**config.mk**
```make
export PLATFORM = ihp-sg13g2
export DESIGN_NAME = ram_bus_arbiter
export DESIGN_NICKNAME = d
export VERILOG_FILES = /design/src/rtl/ram_bus_arbiter_pkg.sv /design/src/rtl/ram_bus_arbiter_hold.sv /design/src/rtl/ram_bus_arbiter.sv
export SDC_FILE = /design/constraint.sdc
export NUM_CORES = 1
export LEC_CHECK = 0
export BUFFER_PORTS_ARGS = -buffer_cell sg13g2_buf_2
export CORE_AREA = 20 20 83 86
export CTS_BUF_LIST = sg13g2_buf_16
export CTS_CLUSTER_DIAMETER = 200
export DETAILED_ROUTE_END_ITERATION = 8
export DIE_AREA = 0 0 103 106
export HOLD_SLACK_MARGIN = 0.1
export PLACE_DENSITY = 0.64
export SYNTH_ARGS = -nofsm -noshare
export SYNTH_HDL_FRONTEND = slang
export SYNTH_SLANG_ARGS = --single-unit
export TNS_END_PERCENT = 50
```
**constraint.sdc**
```tcl
create_clock -name clk -period 1.3 [get_ports clk]
set_clock_uncertainty 0.05 [all_clocks]
set_input_delay 0 -clock clk [delete_from_list [all_inputs] [get_ports clk]]
set_output_delay 0 -clock clk [all_outputs]
set_load 0.05 [all_outputs]
```
**src/rtl/ram_bus_arbiter_pkg.sv**
```systemverilog
// Shared definitions for the data-RAM arbiter: owner encodings and a
// helper that sizes the hold counters.
package ram_bus_arbiter_pkg;

  localparam int OWNER_W = 2;

  typedef enum logic [OWNER_W-1:0] {
    OWN_NONE = 2'b00,
    OWN_CPU  = 2'b01,
    OWN_DMA  = 2'b10
  } owner_e;

  // Width needed to hold values 0..limit-1 (never narrower than one bit).
  function automatic int cnt_width(input int limit);
    return (limit > 1) ? $clog2(limit) : 1;
  endfunction

endpackage

```
**src/rtl/ram_bus_arbiter_hold.sv**
```systemverilog
// Saturating hold counter: counts up to LIMIT-1 and sticks there,
// clears on request, flags when the limit value has been reached.
module hold_counter
  import ram_bus_arbiter_pkg::*;
#(
  parameter  int LIMIT = 4,
  localparam int CNT_W = cnt_width(LIMIT)
) (
  input  logic clk,
  input  logic rst,
  input  logic clr_i,
  input  logic inc_i,
  output logic at_limit_o
);

  localparam logic [CNT_W-1:0] MAX_VAL = CNT_W'(LIMIT - 1);

  logic [CNT_W-1:0] cnt_q;
  logic [CNT_W-1:0] cnt_d;

  // Next count: clear wins over increment; increment stops at the limit.
  always_comb begin
    cnt_d = cnt_q;
    if (clr_i) begin
      cnt_d = '0;
    end else if (inc_i && (cnt_q != MAX_VAL)) begin
      cnt_d = cnt_q + 1'b1;
    end
  end

  // Count register with synchronous reset.
  // NOTE: sequential state uses non-blocking (<=) so every flop samples
  // pre-edge values and simulation order cannot change the result.
  always_ff @(posedge clk) begin
    if (rst) begin
      cnt_q <= '0;
    end else begin
      cnt_q <= cnt_d;
    end
  end

  assign at_limit_o = (cnt_q == MAX_VAL);

endmodule

```
**src/rtl/ram_bus_arbiter.sv**
```systemverilog
// Arbiter for the single-port data RAM shared by the CPU data port and
// the DMAC. Registered owner, combinational grants and RAM mux, with
// bounded-hold fairness in both directions. A DMA read is always followed
// by its write before the bus can be taken away.
module ram_bus_arbiter
  import ram_bus_arbiter_pkg::*;
#(
  parameter int ADDR_W        = 8,
  parameter int DATA_W        = 8,
  parameter int MAX_DMA_BURST = 4,
  parameter int MAX_CPU_HOLD  = 8
) (
  input  logic              clk,
  input  logic              rst,
  input  logic              cpu_req,
  input  logic [ADDR_W-1:0] cpu_addr,
  input  logic [DATA_W-1:0] cpu_wdata,
  input  logic              cpu_we,
  output logic              cpu_stall,
  input  logic              dma_req,
  input  logic [ADDR_W-1:0] dma_addr,
  input  logic [DATA_W-1:0] dma_wdata,
  input  logic              dma_we,
  output logic              dma_grant,
  output logic [ADDR_W-1:0] ram_addr,
  output logic [DATA_W-1:0] ram_wdata,
  output logic              ram_we,
  input  logic [DATA_W-1:0] ram_rdata,
  output logic [DATA_W-1:0] rdata
);

  owner_e owner_q;
  owner_e owner_d;
  logic   cpu_grant;
  logic   cpu_at_limit;
  logic   xfer_at_limit;
  logic   cpu_inc;
  logic   xfer_inc;
  logic   owner_change;

  // Next owner. The DMA side only hands over on a write cycle, so a
  // read/write pair always completes under the same tenure.
  // NOTE: owner_d gets a default before the case so no path leaves it
  // unassigned, which would otherwise infer a latch.
  always_comb begin
    owner_d = owner_q;
    case (owner_q)
      OWN_NONE: begin
        if (cpu_req)      owner_d = OWN_CPU;
        else if (dma_req) owner_d = OWN_DMA;
      end
      OWN_CPU: begin
        if (!cpu_req)                    owner_d = dma_req ? OWN_DMA : OWN_NONE;
        else if (dma_req && cpu_at_limit) owner_d = OWN_DMA;
      end
      OWN_DMA: begin
        if (!dma_req)                              owner_d = cpu_req ? OWN_CPU : OWN_NONE;
        else if (dma_we && cpu_req && xfer_at_limit) owner_d = OWN_CPU;
      end
      default: owner_d = OWN_NONE;
    endcase
  end

  // Owner register; reset drops ownership even in the middle of a transfer.
  always_ff @(posedge clk) begin
    if (rst) begin
      owner_q <= OWN_NONE;
    end else begin
      owner_q <= owner_d;
    end
  end

  // Fairness accounting: cycles the CPU holds while DMA waits, and DMA
  // write cycles while the CPU waits. Both restart on every handoff.
  assign owner_change = (owner_d != owner_q);
  assign cpu_inc      = (owner_q == OWN_CPU) && cpu_req && dma_req;
  assign xfer_inc     = (owner_q == OWN_DMA) && dma_we && cpu_req;

  hold_counter #(.LIMIT(MAX_CPU_HOLD)) u_cpu_hold (
    .clk        (clk),
    .rst        (rst),
    .clr_i      (owner_change),
    .inc_i      (cpu_inc),
    .at_limit_o (cpu_at_limit)
  );

  hold_counter #(.LIMIT(MAX_DMA_BURST)) u_xfer_hold (
    .clk        (clk),
    .rst        (rst),
    .clr_i      (owner_change),
    .inc_i      (xfer_inc),
    .at_limit_o (xfer_at_limit)
  );

  assign cpu_grant = (owner_q == OWN_CPU) && cpu_req;
  assign dma_grant = (owner_q == OWN_DMA);
  assign cpu_stall = cpu_req && !cpu_grant;
  assign rdata     = ram_rdata;

  // RAM mux from the current owner; a stray dma_we from a non-owner
  // never reaches the RAM.
  always_comb begin
    ram_addr  = '0;
    ram_wdata = '0;
    ram_we    = 1'b0;
    case (owner_q)
      OWN_CPU: begin
        ram_addr  = cpu_addr;
        ram_wdata = cpu_wdata;
        ram_we    = cpu_we && cpu_req;
      end
      OWN_DMA: begin
        ram_addr  = dma_addr;
        ram_wdata = dma_wdata;
        ram_we    = dma_we;
      end
      default: ;
    endcase
  end

endmodule

```
* Word level (Yosys, flattened, before mapping)
Cells that the tools add are included.
** Storage, ports and cells
- Output and inout bits :: 27
- Input bits :: 46
- Flip-flop bits (word level) :: 7
- Word-level logic and storage cells :: 38
** Operators by class
- Eq/ne operators :: 7
- Add/subtract/negate cells :: 2
- Reduce and logical (&&, ||, !) cells :: 14
- Muxes and demuxes :: 12
** Operators by type and width (count)
- 8-bit case mux with 2 select lines :: 2
- 2-bit 2-to-1 mux :: 7
- 1-bit logical AND :: 11
- 2-bit case mux with 3 select lines :: 1
- 2-bit equality test (second input constant) :: 2
- 3-bit by 1-bit adder with 3-bit output (second input constant) :: 1
- 3-bit equality test (second input constant) :: 1
- 3-bit != test (second input constant) :: 1
- 2-bit by 1-bit adder with 2-bit output (second input constant) :: 1
- 2-bit by 1-bit equality test with 1-bit output (second input constant) :: 1
- 2-bit zero test :: 1
- 2-bit != test :: 1
- 2-bit != test (second input constant) :: 1
- 1-bit case mux with 2 select lines :: 1
- 2-bit OR reduction :: 1
- 1-bit zero test :: 1
- 1-bit 2-to-1 mux :: 1

* Longest topological paths before layout
Gate-level depths: netlist (run 1).
- Word-level depth :: 7
- Gate-level depth with buffers :: 5
- Mapped depth without buffers :: 4

* Modules after synthesis
From an unflattened synthesis (run 1), not the netlist that was laid out.
** Unflattened totals
- Cell total of the unflattened synthesis :: 98
- Area total of the unflattened synthesis :: 1198.7 um^2
** By module, submodules not included
- ram_bus_arbiter :: sequential area each 98.0 um^2, area an instance 746.9 um^2, times used 1, cells an instance 72
- hold_counter at u_cpu_hold :: sequential area each 147.0 um^2, area an instance 274.0 um^2, times used 1, cells an instance 16
- hold_counter at u_xfer_hold :: sequential area each 98.0 um^2, area an instance 177.8 um^2, times used 1, cells an instance 10

* Worst setup path before layout (run 1)
Ideal clock, no wire load.
- Kind :: reg2out
- Start :: reg owner_q[1]
- End :: out ram_addr[0]
- Data required time :: 1250 ps
- Setup slack :: 291 ps
- Data arrival time :: 959 ps
- Cell stages (with the launch flop) :: 5
- Cell sequence :: dfrbpq_1 -> nor2b_1 -> buf_1 -> a22oi_1 -> inv_1
** Between the ends
- Word-level cells in the longest chain between the ends :: 2
- Elaborated cells between the ends (all ways) :: 3
** RTL lines
- start, declared :: RTL line ram_bus_arbiter.sv:32 : owner_e owner_q;
- start signal, assigned :: RTL line ram_bus_arbiter.sv:69 : owner_q <= owner_d;
- 2-bit equality test
- via dma_grant :: RTL line ram_bus_arbiter.sv:24 : output logic dma_grant,
- 8-bit case mux with 2 select lines :: RTL line ram_bus_arbiter.sv:106 : case (owner_q)
- end, declared :: RTL line ram_bus_arbiter.sv:25 : output logic [ADDR_W-1:0] ram_addr,
The timed path passes the listed nets, and every way through them passes these cells.

* Worst setup path in the final report (run 1)
- Start :: in dma_req
- End :: reg owner_q[0]
** Between the ends
- Word-level cells in the longest chain between the ends :: 4
- Elaborated cells between the ends (all ways) :: 7
** RTL lines
- start, declared :: RTL line ram_bus_arbiter.sv:20 : input logic dma_req,
- 1-bit logical AND :: RTL line ram_bus_arbiter.sv:54 : else if (dma_req && cpu_at_limit) owner_d = OWN_DMA;
- 2-bit 2-to-1 mux :: RTL line ram_bus_arbiter.sv:54
- 2-bit 2-to-1 mux :: RTL line ram_bus_arbiter.sv:53 : if (!cpu_req) owner_d = dma_req ? OWN_DMA : OWN_NONE;
- 2-bit case mux with 3 select lines (*) :: RTL line ram_bus_arbiter.sv:47 : case (owner_q)
Every way passes the cells marked *; elsewhere a longest branch is shown, timed or not.
A chain may end at the register's enable or synchronous reset.

==> flow_summary_export.csv, run 1 <==
group,metric,value,unit
hold_path,hold_path_class,"in -> reg",
detailed_routing,ant_nets,0,
placed_design,io_buffers,56,
pwr,sw_frac_of_total,24.31,%
setup_path,max_stage_delay,0.39,ns
global_routing,grt_pass1_wl,5911,um
timing,tns,0,ns
timing,setup_viol,0,
floorplanning,die-area,0.01092,mm2
timing,timing.final.crit_share,93.54,%
detailed_routing,viasPerCell,5.189,
timing,maxClockFrequency,822.4,MHz
floorplanning,n_tap_cell,0,
timing,slew-limit-headroom,90.37,%
setup_path,crit_slowest_cell,"dlygate4sd3_1",
synthesis,ys_ff_latch,7,
setup_path,crit_type,"in -> reg",
synthesis,syn_area_per_cell,11.99,um2
layout,drive_gt1_share,38.41,%
synthesis,yosys_warnings,1,
hold_path,whs_path_depth,4,
detailed_routing,route.metal4.wl,13,um
clocking,tritoncts,"done",
layout,seq_area,342.9,um2
setup_path,required,1.25,ns
detailed_routing,drc,0,
setup_path,cp_common_cell,"dlygate4sd3_1",
clocking,numCtsBuffers,3,
clocking,cts_sinks,7,
detailed_routing,first_iter_violations,30,
global_routing,grt_overflow,0,
pwr,intPower,0.7174,mW
pwr,leakage,129.9,nW
setup_path,cp_data_arrival_time,1.17,ns
synthesis,synth_cell_type_count,24,
global_routing,grtUsageTotal,5.192,%
timing,min_period,1.216,ns
timing,slew_violations,0,
layout,diodes,0,
global_routing,grt_max_degree,9,
placed_design,place_hpwl,3174,um
clocking,clock_latency,0.12,ns
synthesis,netlist_instances,94,
detailed_routing,drt_first_pass_iters,4,
clocking,postCtsSetupBuffers,0,
synthesis,syn_area,0.001127,mm2
pwr,p_comb_share,23.6,%
layout,syn_to_final_growth,71.66,%
clocking,clock_path_buffers,2,
floorplanning,rows,16,
floorplanning,start_util,29.86,%
detailed_routing,drt_wl_total,4153,um
global_routing,grt_pass1_vias,859,
job,max_cap_viol_count,0,
setup_path,endpoint_kind,"flop",
pwr,ir_worst_vdd,3406,uV
clocking,root_buffer,"buf_16",
global_routing,antenna_found_initial,0,
floorplanning,dieHeight,106,um
layout,final_common_cell,"buf_2",
setup_path,reg2regPathDepth,5,
placed_design,gp_congestion,0.6161,
setup_path,cp-start-kind,"input port",
clocking,htreeDepth,1,
timing,tightest_slew,0.2415,ns
placed_design,dpl_cell_area,0.001609,mm2
pwr,seqPwrFrac,31.5,%
synthesis,seq_area_frac_synth,30.45,%
pwr,clkPwrFrac,44.9,%
pwr,power_switching,0.2305,mW
floorplanning,core,0.003774,mm2
timing,hold_viol,0,
layout,layout_common_cells,"buf_2, inv_1, a22oi_1, dlygate4sd3_1",
layout,multiInputGateArea,560.6,um2
layout,final_area,0.001934,mm2
setup_path,path_cells,"dlygate4sd3_1 -> buf_2 -> inv_1 -> or2_1 -> a21oi_1 -> nor3_1 -> dlygate4sd3_1",
floorplanning,die_x,103,um
layout,utilization,51.25,%
timing,drv_fanout,0,
detailed_routing,post_drt_wl_per_cell,25.32,um
detailed_routing,vias,851,
detailed_routing,metal2_length,1566,um
layout,instances_no_fill,164,
layout,fillers,225,
setup_path,cp_max_fo,5,
clocking,clkTransAtPathRegs,0.02,ns
layout,nets,211,
pwr,cellPowerDensity,490.1,mW/mm2
timing,rsz0062_at_grt,"no",
detailed_routing,routed-wl-metal3,2572,um
placed_design,post-place-cells,149,
status,outcome,"finished, final reports clean",
floorplanning,ios,73,
## registers in the layout, indices dropped and copies added (netlist names)
name	count
u_cpu_hold.cnt_q	3
owner_q	2
u_xfer_hold.cnt_q	2
## path summary, 6_finish.rpt
check	endpoint	slack [ns]	startpoint
setup / recovery	owner_q[0]$_SDFF_PP0_	0.08	dma_req
hold / removal	owner_q[1]$_SDFF_PP0_	0.14	cpu_req
setup reg to reg	owner_q[0]$_SDFF_PP0_	0.16	u_cpu_hold.cnt_q[1]$_SDFFE_PP0P_
hold reg to reg	u_cpu_hold.cnt_q[2]$_SDFFE_PP0P_	0.26	u_cpu_hold.cnt_q[2]$_SDFFE_PP0P_
## cell families (layout without fill, tap and decap cells)
kind of cell,Yosys count,count (layout),share of synthesized area (%)
mux,1,1,1.611
other cells,1,7,0.6445
simple gates,25,25,23.04
flops,7,7,30.45
buf+inv,33,97,19.50
compound gates,27,27,24.75
## critical path: cells and delay by family
kind / cells / cell delay, ns
AOI/OAI and AO/OA: 1 / 0.07
and+or+nand+nor: 2 / 0.20
buffers and inverters: 4 / 0.91
## synth_stat cells
master    number  area share (%)
nor3_1         7             5.6
buf_2          1            0.81
and3_1         2             2.3
and2_2         1            0.97
dfrbpq_1       7              30
a22oi_1       19              18
or3_1          1             1.1
nor2b_1        3             2.4
mux2_1         1             1.6
nor4_2         1             1.9
and4_1         1             1.3
and2_1         1            0.81
nand2_1        2             1.3
inv_1         21              10
o21ai_1        3             2.4
buf_8          1             2.1
nor2b_2        1             1.1
or2_1          1            0.81
tiehi          1            0.64
nand3_1        1            0.81
nand4_1        2             1.9
nor2_1         1            0.64
buf_1         10             6.4
a21oi_1        5             4.0
## per-layer routing
layer	share of wire [%]	GRT usage [%]
Metal5	0	0
Metal2	38	10.11
Metal4	0.31	0
Metal3	62	10.50
## cell type report
class                   count  share of cell area [%]
clock buffers               3                   7.036
clock inverters             1                  0.2814
inverters                  21                   5.910
multi-input cells          53                   28.99
flip-flops and latches      7                   17.73
tie cells                   7                   2.627
repair buffers             72                   37.43
## stage by stage
stage	total power [mW]	hold WS, ns	setup WS (ns)
after floorplan	0.4312	0.008142	0.2906
after global placement	0.4762	-0.04979	0.2780
after detailed placement	0.4778	-0.04979	0.2194
after CTS	0.9500	0.1308	0.09968
after global routing	0.9768	0.1735	0.01504
final	0.9480	0.1414	0.08402
## power groups by stage
stage	clock, mW	combinational (mW)	sequential, mW
floorplan	0	0.131	0.300
global placement	0	0.176	0.300
finish	0.426	0.224	0.299
detailed placement	0	0.177	0.300
CTS	0.430	0.221	0.299
global route	0.443	0.235	0.299
## what timing repair did
item,4_1_cts,5_1_grt
resized for setup,0,1
hold buffers,11,0
endpoints found under the hold margin,11,0
endpoints found under the setup margin,0,6
Note: power is estimated with default switching activity, not from simulation.
==> run 2, diff against run 1 <==
Settings changed: CELL_PAD_IN_SITES_DETAIL_PLACEMENT set to 0, CELL_PAD_IN_SITES_GLOBAL_PLACEMENT set to 1, CORE_AREA 20 20 83 86 to not set, CORE_MARGIN set to 20, CORE_UTILIZATION set to 24, DIE_AREA 0 0 103 106 to not set, PLACE_DENSITY 0.64 to 0.79.
==> run 2 against run 1 <==
  * Largest power group unchanged
  * Count of clock-buffer cells in the layout unchanged
  * Utilization decreased by 7.3 points
  * Cell area decreased by 0.56%
==> flow_summary_export.csv, run 2 (synthesized netlist as in run 1, its figures left out) <==
group,metric,value,unit
global_routing,grt_max_degree,9,
timing,worst_hold_slack,0.1112,ns
floorplanning,die-area,0.01178,mm2
global_routing,grt_overflow,0,
detailed_routing,ant_nets,0,
layout,layout_common_cells,"buf_2, inv_1, a22oi_1, dlygate4sd3_1",
pwr,cellPowerDensity,490.7,mW/mm2
setup_path,cp_data_arrival_time,1.15,ns
clocking,htreeDepth,1,
floorplanning,n_tap_cell,0,
layout,syn_to_final_growth,70.69,%
global_routing,metal3_usage,9.259,%
setup_path,critical_path.reg2reg.startpoint,"owner_q[0]$_SDFF_PP0_",
timing,drv_fanout,0,
pwr,p_comb_share,23.5,%
clocking,tritoncts,"done",
timing,tightest_slew,0.2425,ns
clocking,cts_resized,0,
setup_path,crit_end,"ram_wdata[2]",
setup_path,required,1.25,ns
detailed_routing,first_iter_violations,32,
setup_path,reg2regPathDepth,4,
setup_path,cp_common_cell,"buf_2",
setup_path,endpoint_kind,"output port",
timing,timing.final.crit_share,92.17,%
layout,nets,211,
pwr,power_switching,0.2277,mW
clocking,cts_sinks,7,
timing,rsz0062_at_grt,"no",
pwr,sw_frac_of_total,24.13,%
clocking,ctsHoldBuffers,10,
timing,setup_viol,0,
pwr,seqPwrFrac,31.6,%
timing,slew-limit-headroom,90.33,%
placed_design,post-place-cells,150,
detailed_routing,vias,811,
setup_path,reg2reg_setup_slack,0.27,ns
setup_path,crit_slowest_cell,"nor2b_1",
clocking,clock_path_buffers,2,
layout,fillers,273,
setup_path,cp-start-kind,"flop",
clocking,postCtsSetupBuffers,0,
global_routing,grtUsageTotal,4.507,%
pwr,leakage,167.5,nW
clocking,clock_latency,0.12,ns
detailed_routing,post_drt_wl_per_cell,24.64,um
floorplanning,rows,17,
clocking,clkTransAtPathRegs,0.02,ns
global_routing,grt_pass1_vias,804,
timing,maxClockFrequency,834.6,MHz
pwr,clkPwrFrac,44.8,%
global_routing,metal2_usage,8.576,%
layout,diodes,0,
setup_path,path_cells,"nor2b_1 -> buf_1 -> buf_2 -> a22oi_1 -> inv_1 -> buf_2",
placed_design,gp_congestion,0.6352,
global_routing,grt_use_metal4,0,%
layout,largest_reg_flops,3,
placed_design,place_hpwl,3119,um
placed_design,io_buffers,56,
floorplanning,core,0.004380,mm2
layout,final_common_cell,"buf_2",
timing,min_period,1.198,ns
clocking,numCtsBuffers,3,
timing,hold_viol,0,
setup_path,max_stage_delay,0.26,ns
setup_path,reg2reg_to,"u_cpu_hold.cnt_q[1]$_SDFFE_PP0P_",
floorplanning,die_x,108.5,um
detailed_routing,viasPerCell,4.945,
layout,top_regs,"u_cpu_hold.cnt_q: 3 flops, owner_q: 2 flops, u_xfer_hold.cnt_q: 2 flops",
floorplanning,dieHeight,108.5,um
setup_path,cp_max_fo,7,
floorplanning,start_util,25.72,%
pwr,intPower,0.7158,mW
layout,drive_gt1_share,38.41,%
hold_path,hold_path_class,"in -> reg",
timing,tns,0,ns
global_routing,grt_pass1_wl,5752,um
pwr,ir_worst_vdd,2750,uV
setup_path,crit_type,"reg -> out",
detailed_routing,drt_first_pass_iters,4,
detailed_routing,drt_wl_total,4041,um
global_routing,antenna_found_initial,0,
job,max_cap_viol_count,0,
clocking,root_buffer,"buf_16",
global_routing,busiest_layer,"Metal3",
layout,largest_register,"u_cpu_hold.cnt_q",
detailed_routing,drc,0,
timing,slew_violations,0,
setup_path,crit_start,"owner_q[1]$_SDFF_PP0_",
layout,instances_no_fill,164,
floorplanning,ios,73,
status,outcome,"finished, final reports clean",
-- run 2: cell types whose count changed in the layout (fill, tap and decap cells not counted), sizes merged --
cell,change
buf,+1
dlygate4sd3,-1
-- run 2: area by class of cell --
| type | count | area (um2) | share of cell area (%) |
|---|---|---|---|
| inverter | 21 | 114.3 | 5.943 |
| sequential | 7 | 342.9 | 17.83 |
| clock buffer | 3 | 136.1 | 7.075 |
| timing repair buffer | 72 | 716.7 | 37.26 |
| tie | 7 | 50.80 | 2.642 |
| clock inverter | 1 | 5.443 | 0.2830 |
| multi-input combinational | 53 | 557.0 | 28.96 |
-- run 2: stage by stage --
step | power [mW] | utilization (%) | setup WS, ns | cell area [um2]
after floorplan | 0.4312 | - | 0.2906 | 1170
after global placement | 0.4780 | 36.95 | 0.2558 | 1618
after detailed placement | 0.4796 | 36.95 | 0.2343 | 1618
after CTS | 0.9485 | 43.91 | 0.09728 | 1923
after global routing | 0.9711 | 43.91 | 0.005120 | 1923
final | 0.9437 | 43.91 | 0.1018 | 1923
-- run 2: metal layers --
metal	routed length, um	vias to the layer above
Metal1	-	454
Metal2	1619	349
Metal3	2395	8
Metal4	25	0
Metal5	0	-
-- run 2: worst min-delay path by stage --
stage                 startpoint                    end  slack [ns]  depth (start not counted)
floorplan                    rst  owner_q[1]$_SDFF_PP0_       0.008                          1
global placement    ram_rdata[0]               rdata[0]       -0.05                          0
detailed placement  ram_rdata[0]               rdata[0]       -0.05                          0
CTS                      cpu_req  owner_q[1]$_SDFF_PP0_        0.11                          4
global route             cpu_req  owner_q[1]$_SDFF_PP0_        0.13                          4
finish                   cpu_req  owner_q[1]$_SDFF_PP0_        0.11                          4
-- run 2: worst max-delay path: cells and delay by family, from the launching register on --
family	cells	cell delay [ns]
simple gates	1	0.26
compound gates	1	0.08
flops	1	0.22
buf+inv	4	0.48
-- run 2: power by group through the flow --
stage               Sequential (mW)  Clock [mW]  Combinational [mW]
floorplan                     0.300           0               0.131
CTS                           0.299       0.429               0.221
finish                        0.299       0.423               0.222
global route                  0.299       0.440               0.233
global placement              0.300           0               0.178
detailed placement            0.300           0               0.179
==> run 3, diff against run 2 <==
Settings changed: CORE_UTILIZATION 24 to 25, SYNTH_HIERARCHICAL set to 1.
==> run 3 against run 2 <==
  * Fmax decreased by 0.86%
  * Highest routed layer unchanged
  * Non-clock buffer count down 1
  * Register-to-register slack worse by 0.09 ns
  * Critical path type unchanged
==> flow_summary_export.csv, run 3 <==
group,metric,value,unit
status,outcome,"finished, final reports clean",
detailed_routing,post_drt_wl_per_cell,24.86,um
timing,tns,0,ns
detailed_routing,vias,830,
synthesis,synthFlopType,"dfrbpq_1",
pwr,sw_frac_of_total,23.77,%
synthesis,syn_area_per_cell,12.24,um2
hold_path,hold_path_class,"in -> reg",
detailed_routing,routed-wl-metal3,2038,um
job,max_cap_viol_count,0,
timing,slew_violations,0,
floorplanning,dieHeight,109.3,um
clocking,root_buffer,"buf_16",
clocking,clock_latency,0.12,ns
pwr,clkPwrFrac,44.7,%
global_routing,antenna_found_initial,0,
clocking,clock_path_buffers,2,
clocking,htreeDepth,1,
detailed_routing,ant_nets,0,
floorplanning,rows,17,
detailed_routing,drc,0,
pwr,cellPowerDensity,482.2,mW/mm2
floorplanning,die_x,109.3,um
synthesis,seq_area_frac_synth,28.61,%
timing,hold_viol,0,
clocking,clkTransAtPathRegs,0.02,ns
timing,tightest_slew,0.3193,ns
synthesis,synth.most_common_cell,"inv_1",
timing,timing.final.crit_share,92.98,%
timing,min_period,1.209,ns
floorplanning,start_util,27.19,%
detailed_routing,route.metal4.wl,90,um
layout,top_regs,"u_cpu_hold/cnt_q: 3 flops, owner_q: 2 flops, u_xfer_hold/cnt_q: 2 flops",
layout,nets,212,
layout,largest_reg_flops,3,
synthesis,synth_top_area_share,28.61,%
global_routing,grt_overflow,0,
pwr,fin_total_pwr,0.9423,mW
placed_design,io_buffers,56,
setup_path,required,1.25,ns
clocking,postCtsSetupBuffers,0,
detailed_routing,viasPerCell,5.030,
synthesis,yosys_warnings,5,
setup_path,crit_type,"reg -> out",
global_routing,grt_max_degree,9,
pwr,leakage,169.1,nW
global_routing,grt_pass1_wl,6012,um
setup_path,cp_data_arrival_time,1.16,ns
timing,drv_fanout,0,
timing,maxClockFrequency,827.3,MHz
layout,largest_register,"u_cpu_hold/cnt_q",
pwr,intPower,0.7181,mW
timing,setup_viol,0,
pwr,p_comb_share,23.5,%
synthesis,netlist_instances,98,
setup_path,cp_max_fo,8,
pwr,ir_worst_vdd,2396,uV
timing,rsz0062_at_grt,"no",
clocking,tritoncts,"done",
pwr,power_switching,0.2240,mW
placed_design,gp_congestion,0.6342,
layout,fillers,273,
synthesis,synth_cell_type_count,27,
setup_path,cp-start-kind,"flop",
floorplanning,die-area,0.01194,mm2
detailed_routing,drt_wl_total,4102,um
detailed_routing,drt_first_pass_iters,4,
synthesis,ys_ff_latch,7,
timing,slew-limit-headroom,87.26,%
detailed_routing,metal2_length,1973,um
floorplanning,ios,73,
clocking,cts_sinks,7,
layout,final_common_cell,"buf_2",
layout,layout_common_cells,"buf_2, inv_1, a22oi_1, dlygate4sd3_1",
detailed_routing,first_iter_violations,19,
synthesis,ys_top_cells_by_count,"inv_1, a22oi_1, buf_1",
layout,drive_gt1_share,40.61,%
layout,diodes,0,
layout,utilization,44.30,%
global_routing,grtUsageTotal,4.701,%
synthesis,synth_area_leaders,"dfrbpq_1, a22oi_1, inv_1, buf_1, buf_8",
global_routing,grt_pass1_vias,870,
layout,syn_to_final_growth,62.94,%
floorplanning,core,0.004411,mm2
floorplanning,n_tap_cell,0,
synthesis,yosys.area.top_type,"dfrbpq_1",
pwr,seqPwrFrac,31.8,%
setup_path,endpoint_kind,"output port",
synthesis,syn_area,0.001199,mm2
placed_design,place_hpwl,3235,um
clocking,numCtsBuffers,3,
run 3: cell types whose count changed after synthesis, sizes merged, moves of 3 or more:
cell,change
nor3,-4
nand3b,+3
nand3,+3
nand2,+4
o21ai,-3
inv,-4
a22oi,-3
run 3: routing by layer:
layer	track usage [%]	share of wire [%]
Metal5	0	0
Metal4	0	2.2
Metal3	8.090	50
Metal2	11.04	48
run 3: power groups by stage:
stage	clock [mW]	combinational, mW	sequential, mW
after floorplan	0	0.135	0.301
after global placement	0	0.177	0.301
after detailed placement	0	0.179	0.302
after CTS	0.427	0.220	0.300
after global routing	0.435	0.234	0.300
final	0.421	0.222	0.300
run 3: area by class of cell:
class	instances	area [um2]	area share, %
Clock inverter	1	5.443	0.2786
Sequential cell	7	342.9	17.55
Inverter	17	92.53	4.735
Tie cell	7	50.80	2.600
Clock buffer	3	136.1	6.964
Timing Repair Buffer	71	713.1	36.49
Multi-Input combinational cell	59	613.3	31.38
run 3: path summary, 6_finish.rpt:
path	start	end	slack, ns	cells past startpoint
max	owner_q[0]$_SDFF_PP0_	ram_addr[5]	0.09	6
min	dma_we	owner_q[0]$_SDFF_PP0_	0.14	4
max reg2reg	owner_q[0]$_SDFF_PP0_	u_cpu_hold/cnt_q[2]$_SDFFE_PP0P_	0.18	6
min reg2reg	u_xfer_hold/cnt_q[1]$_SDFFE_PP0P_	u_xfer_hold/cnt_q[1]$_SDFFE_PP0P_	0.25	2
run 3: timing repair:
| item | 4_1_cts | 5_1_grt |
|---|---|---|
| hold buffers | 10 | 0 |
| resized for setup | 0 | 3 |
| endpoints found under the setup margin | 0 | 7 |
| hold endpoints to repair | 15 | 0 |
run 3: critical path, stage by stage (launching register included):
cell and delay (ns):
dfrbpq_1 0.24, nor2b_2 0.20, buf_2 0.15, buf_1 0.16
a22oi_1 0.09, inv_1 0.04, buf_2 0.15
run 3: cell families (layout without fill, tap and decap cells):
kind of cell           after synthesis  in the layout  synth area share (%)
flip-flops                           7              7                 28.61
AND/OR/NAND/NOR                     36             36                 30.58
other                                3              7                 1.816
AO/OA/AOI/OAI                       23             23                 20.53
buffers and inverters               29             92                 18.47
run 3: per-stage QoR:
step           cell area (um2)  hold WS [ns]  setup WS (ns)  instances
2_1_floorplan             1228      0.006325         0.2445        102
3_3_place_gp              1644      -0.04980         0.1939        151
3_5_place_dp              1644      -0.04980         0.1543        151
4_1_cts                   1949        0.1404        0.02035        165
5_1_grt                   1954        0.1576        0.02152        165
6_report                  1954        0.1391        0.09131        165
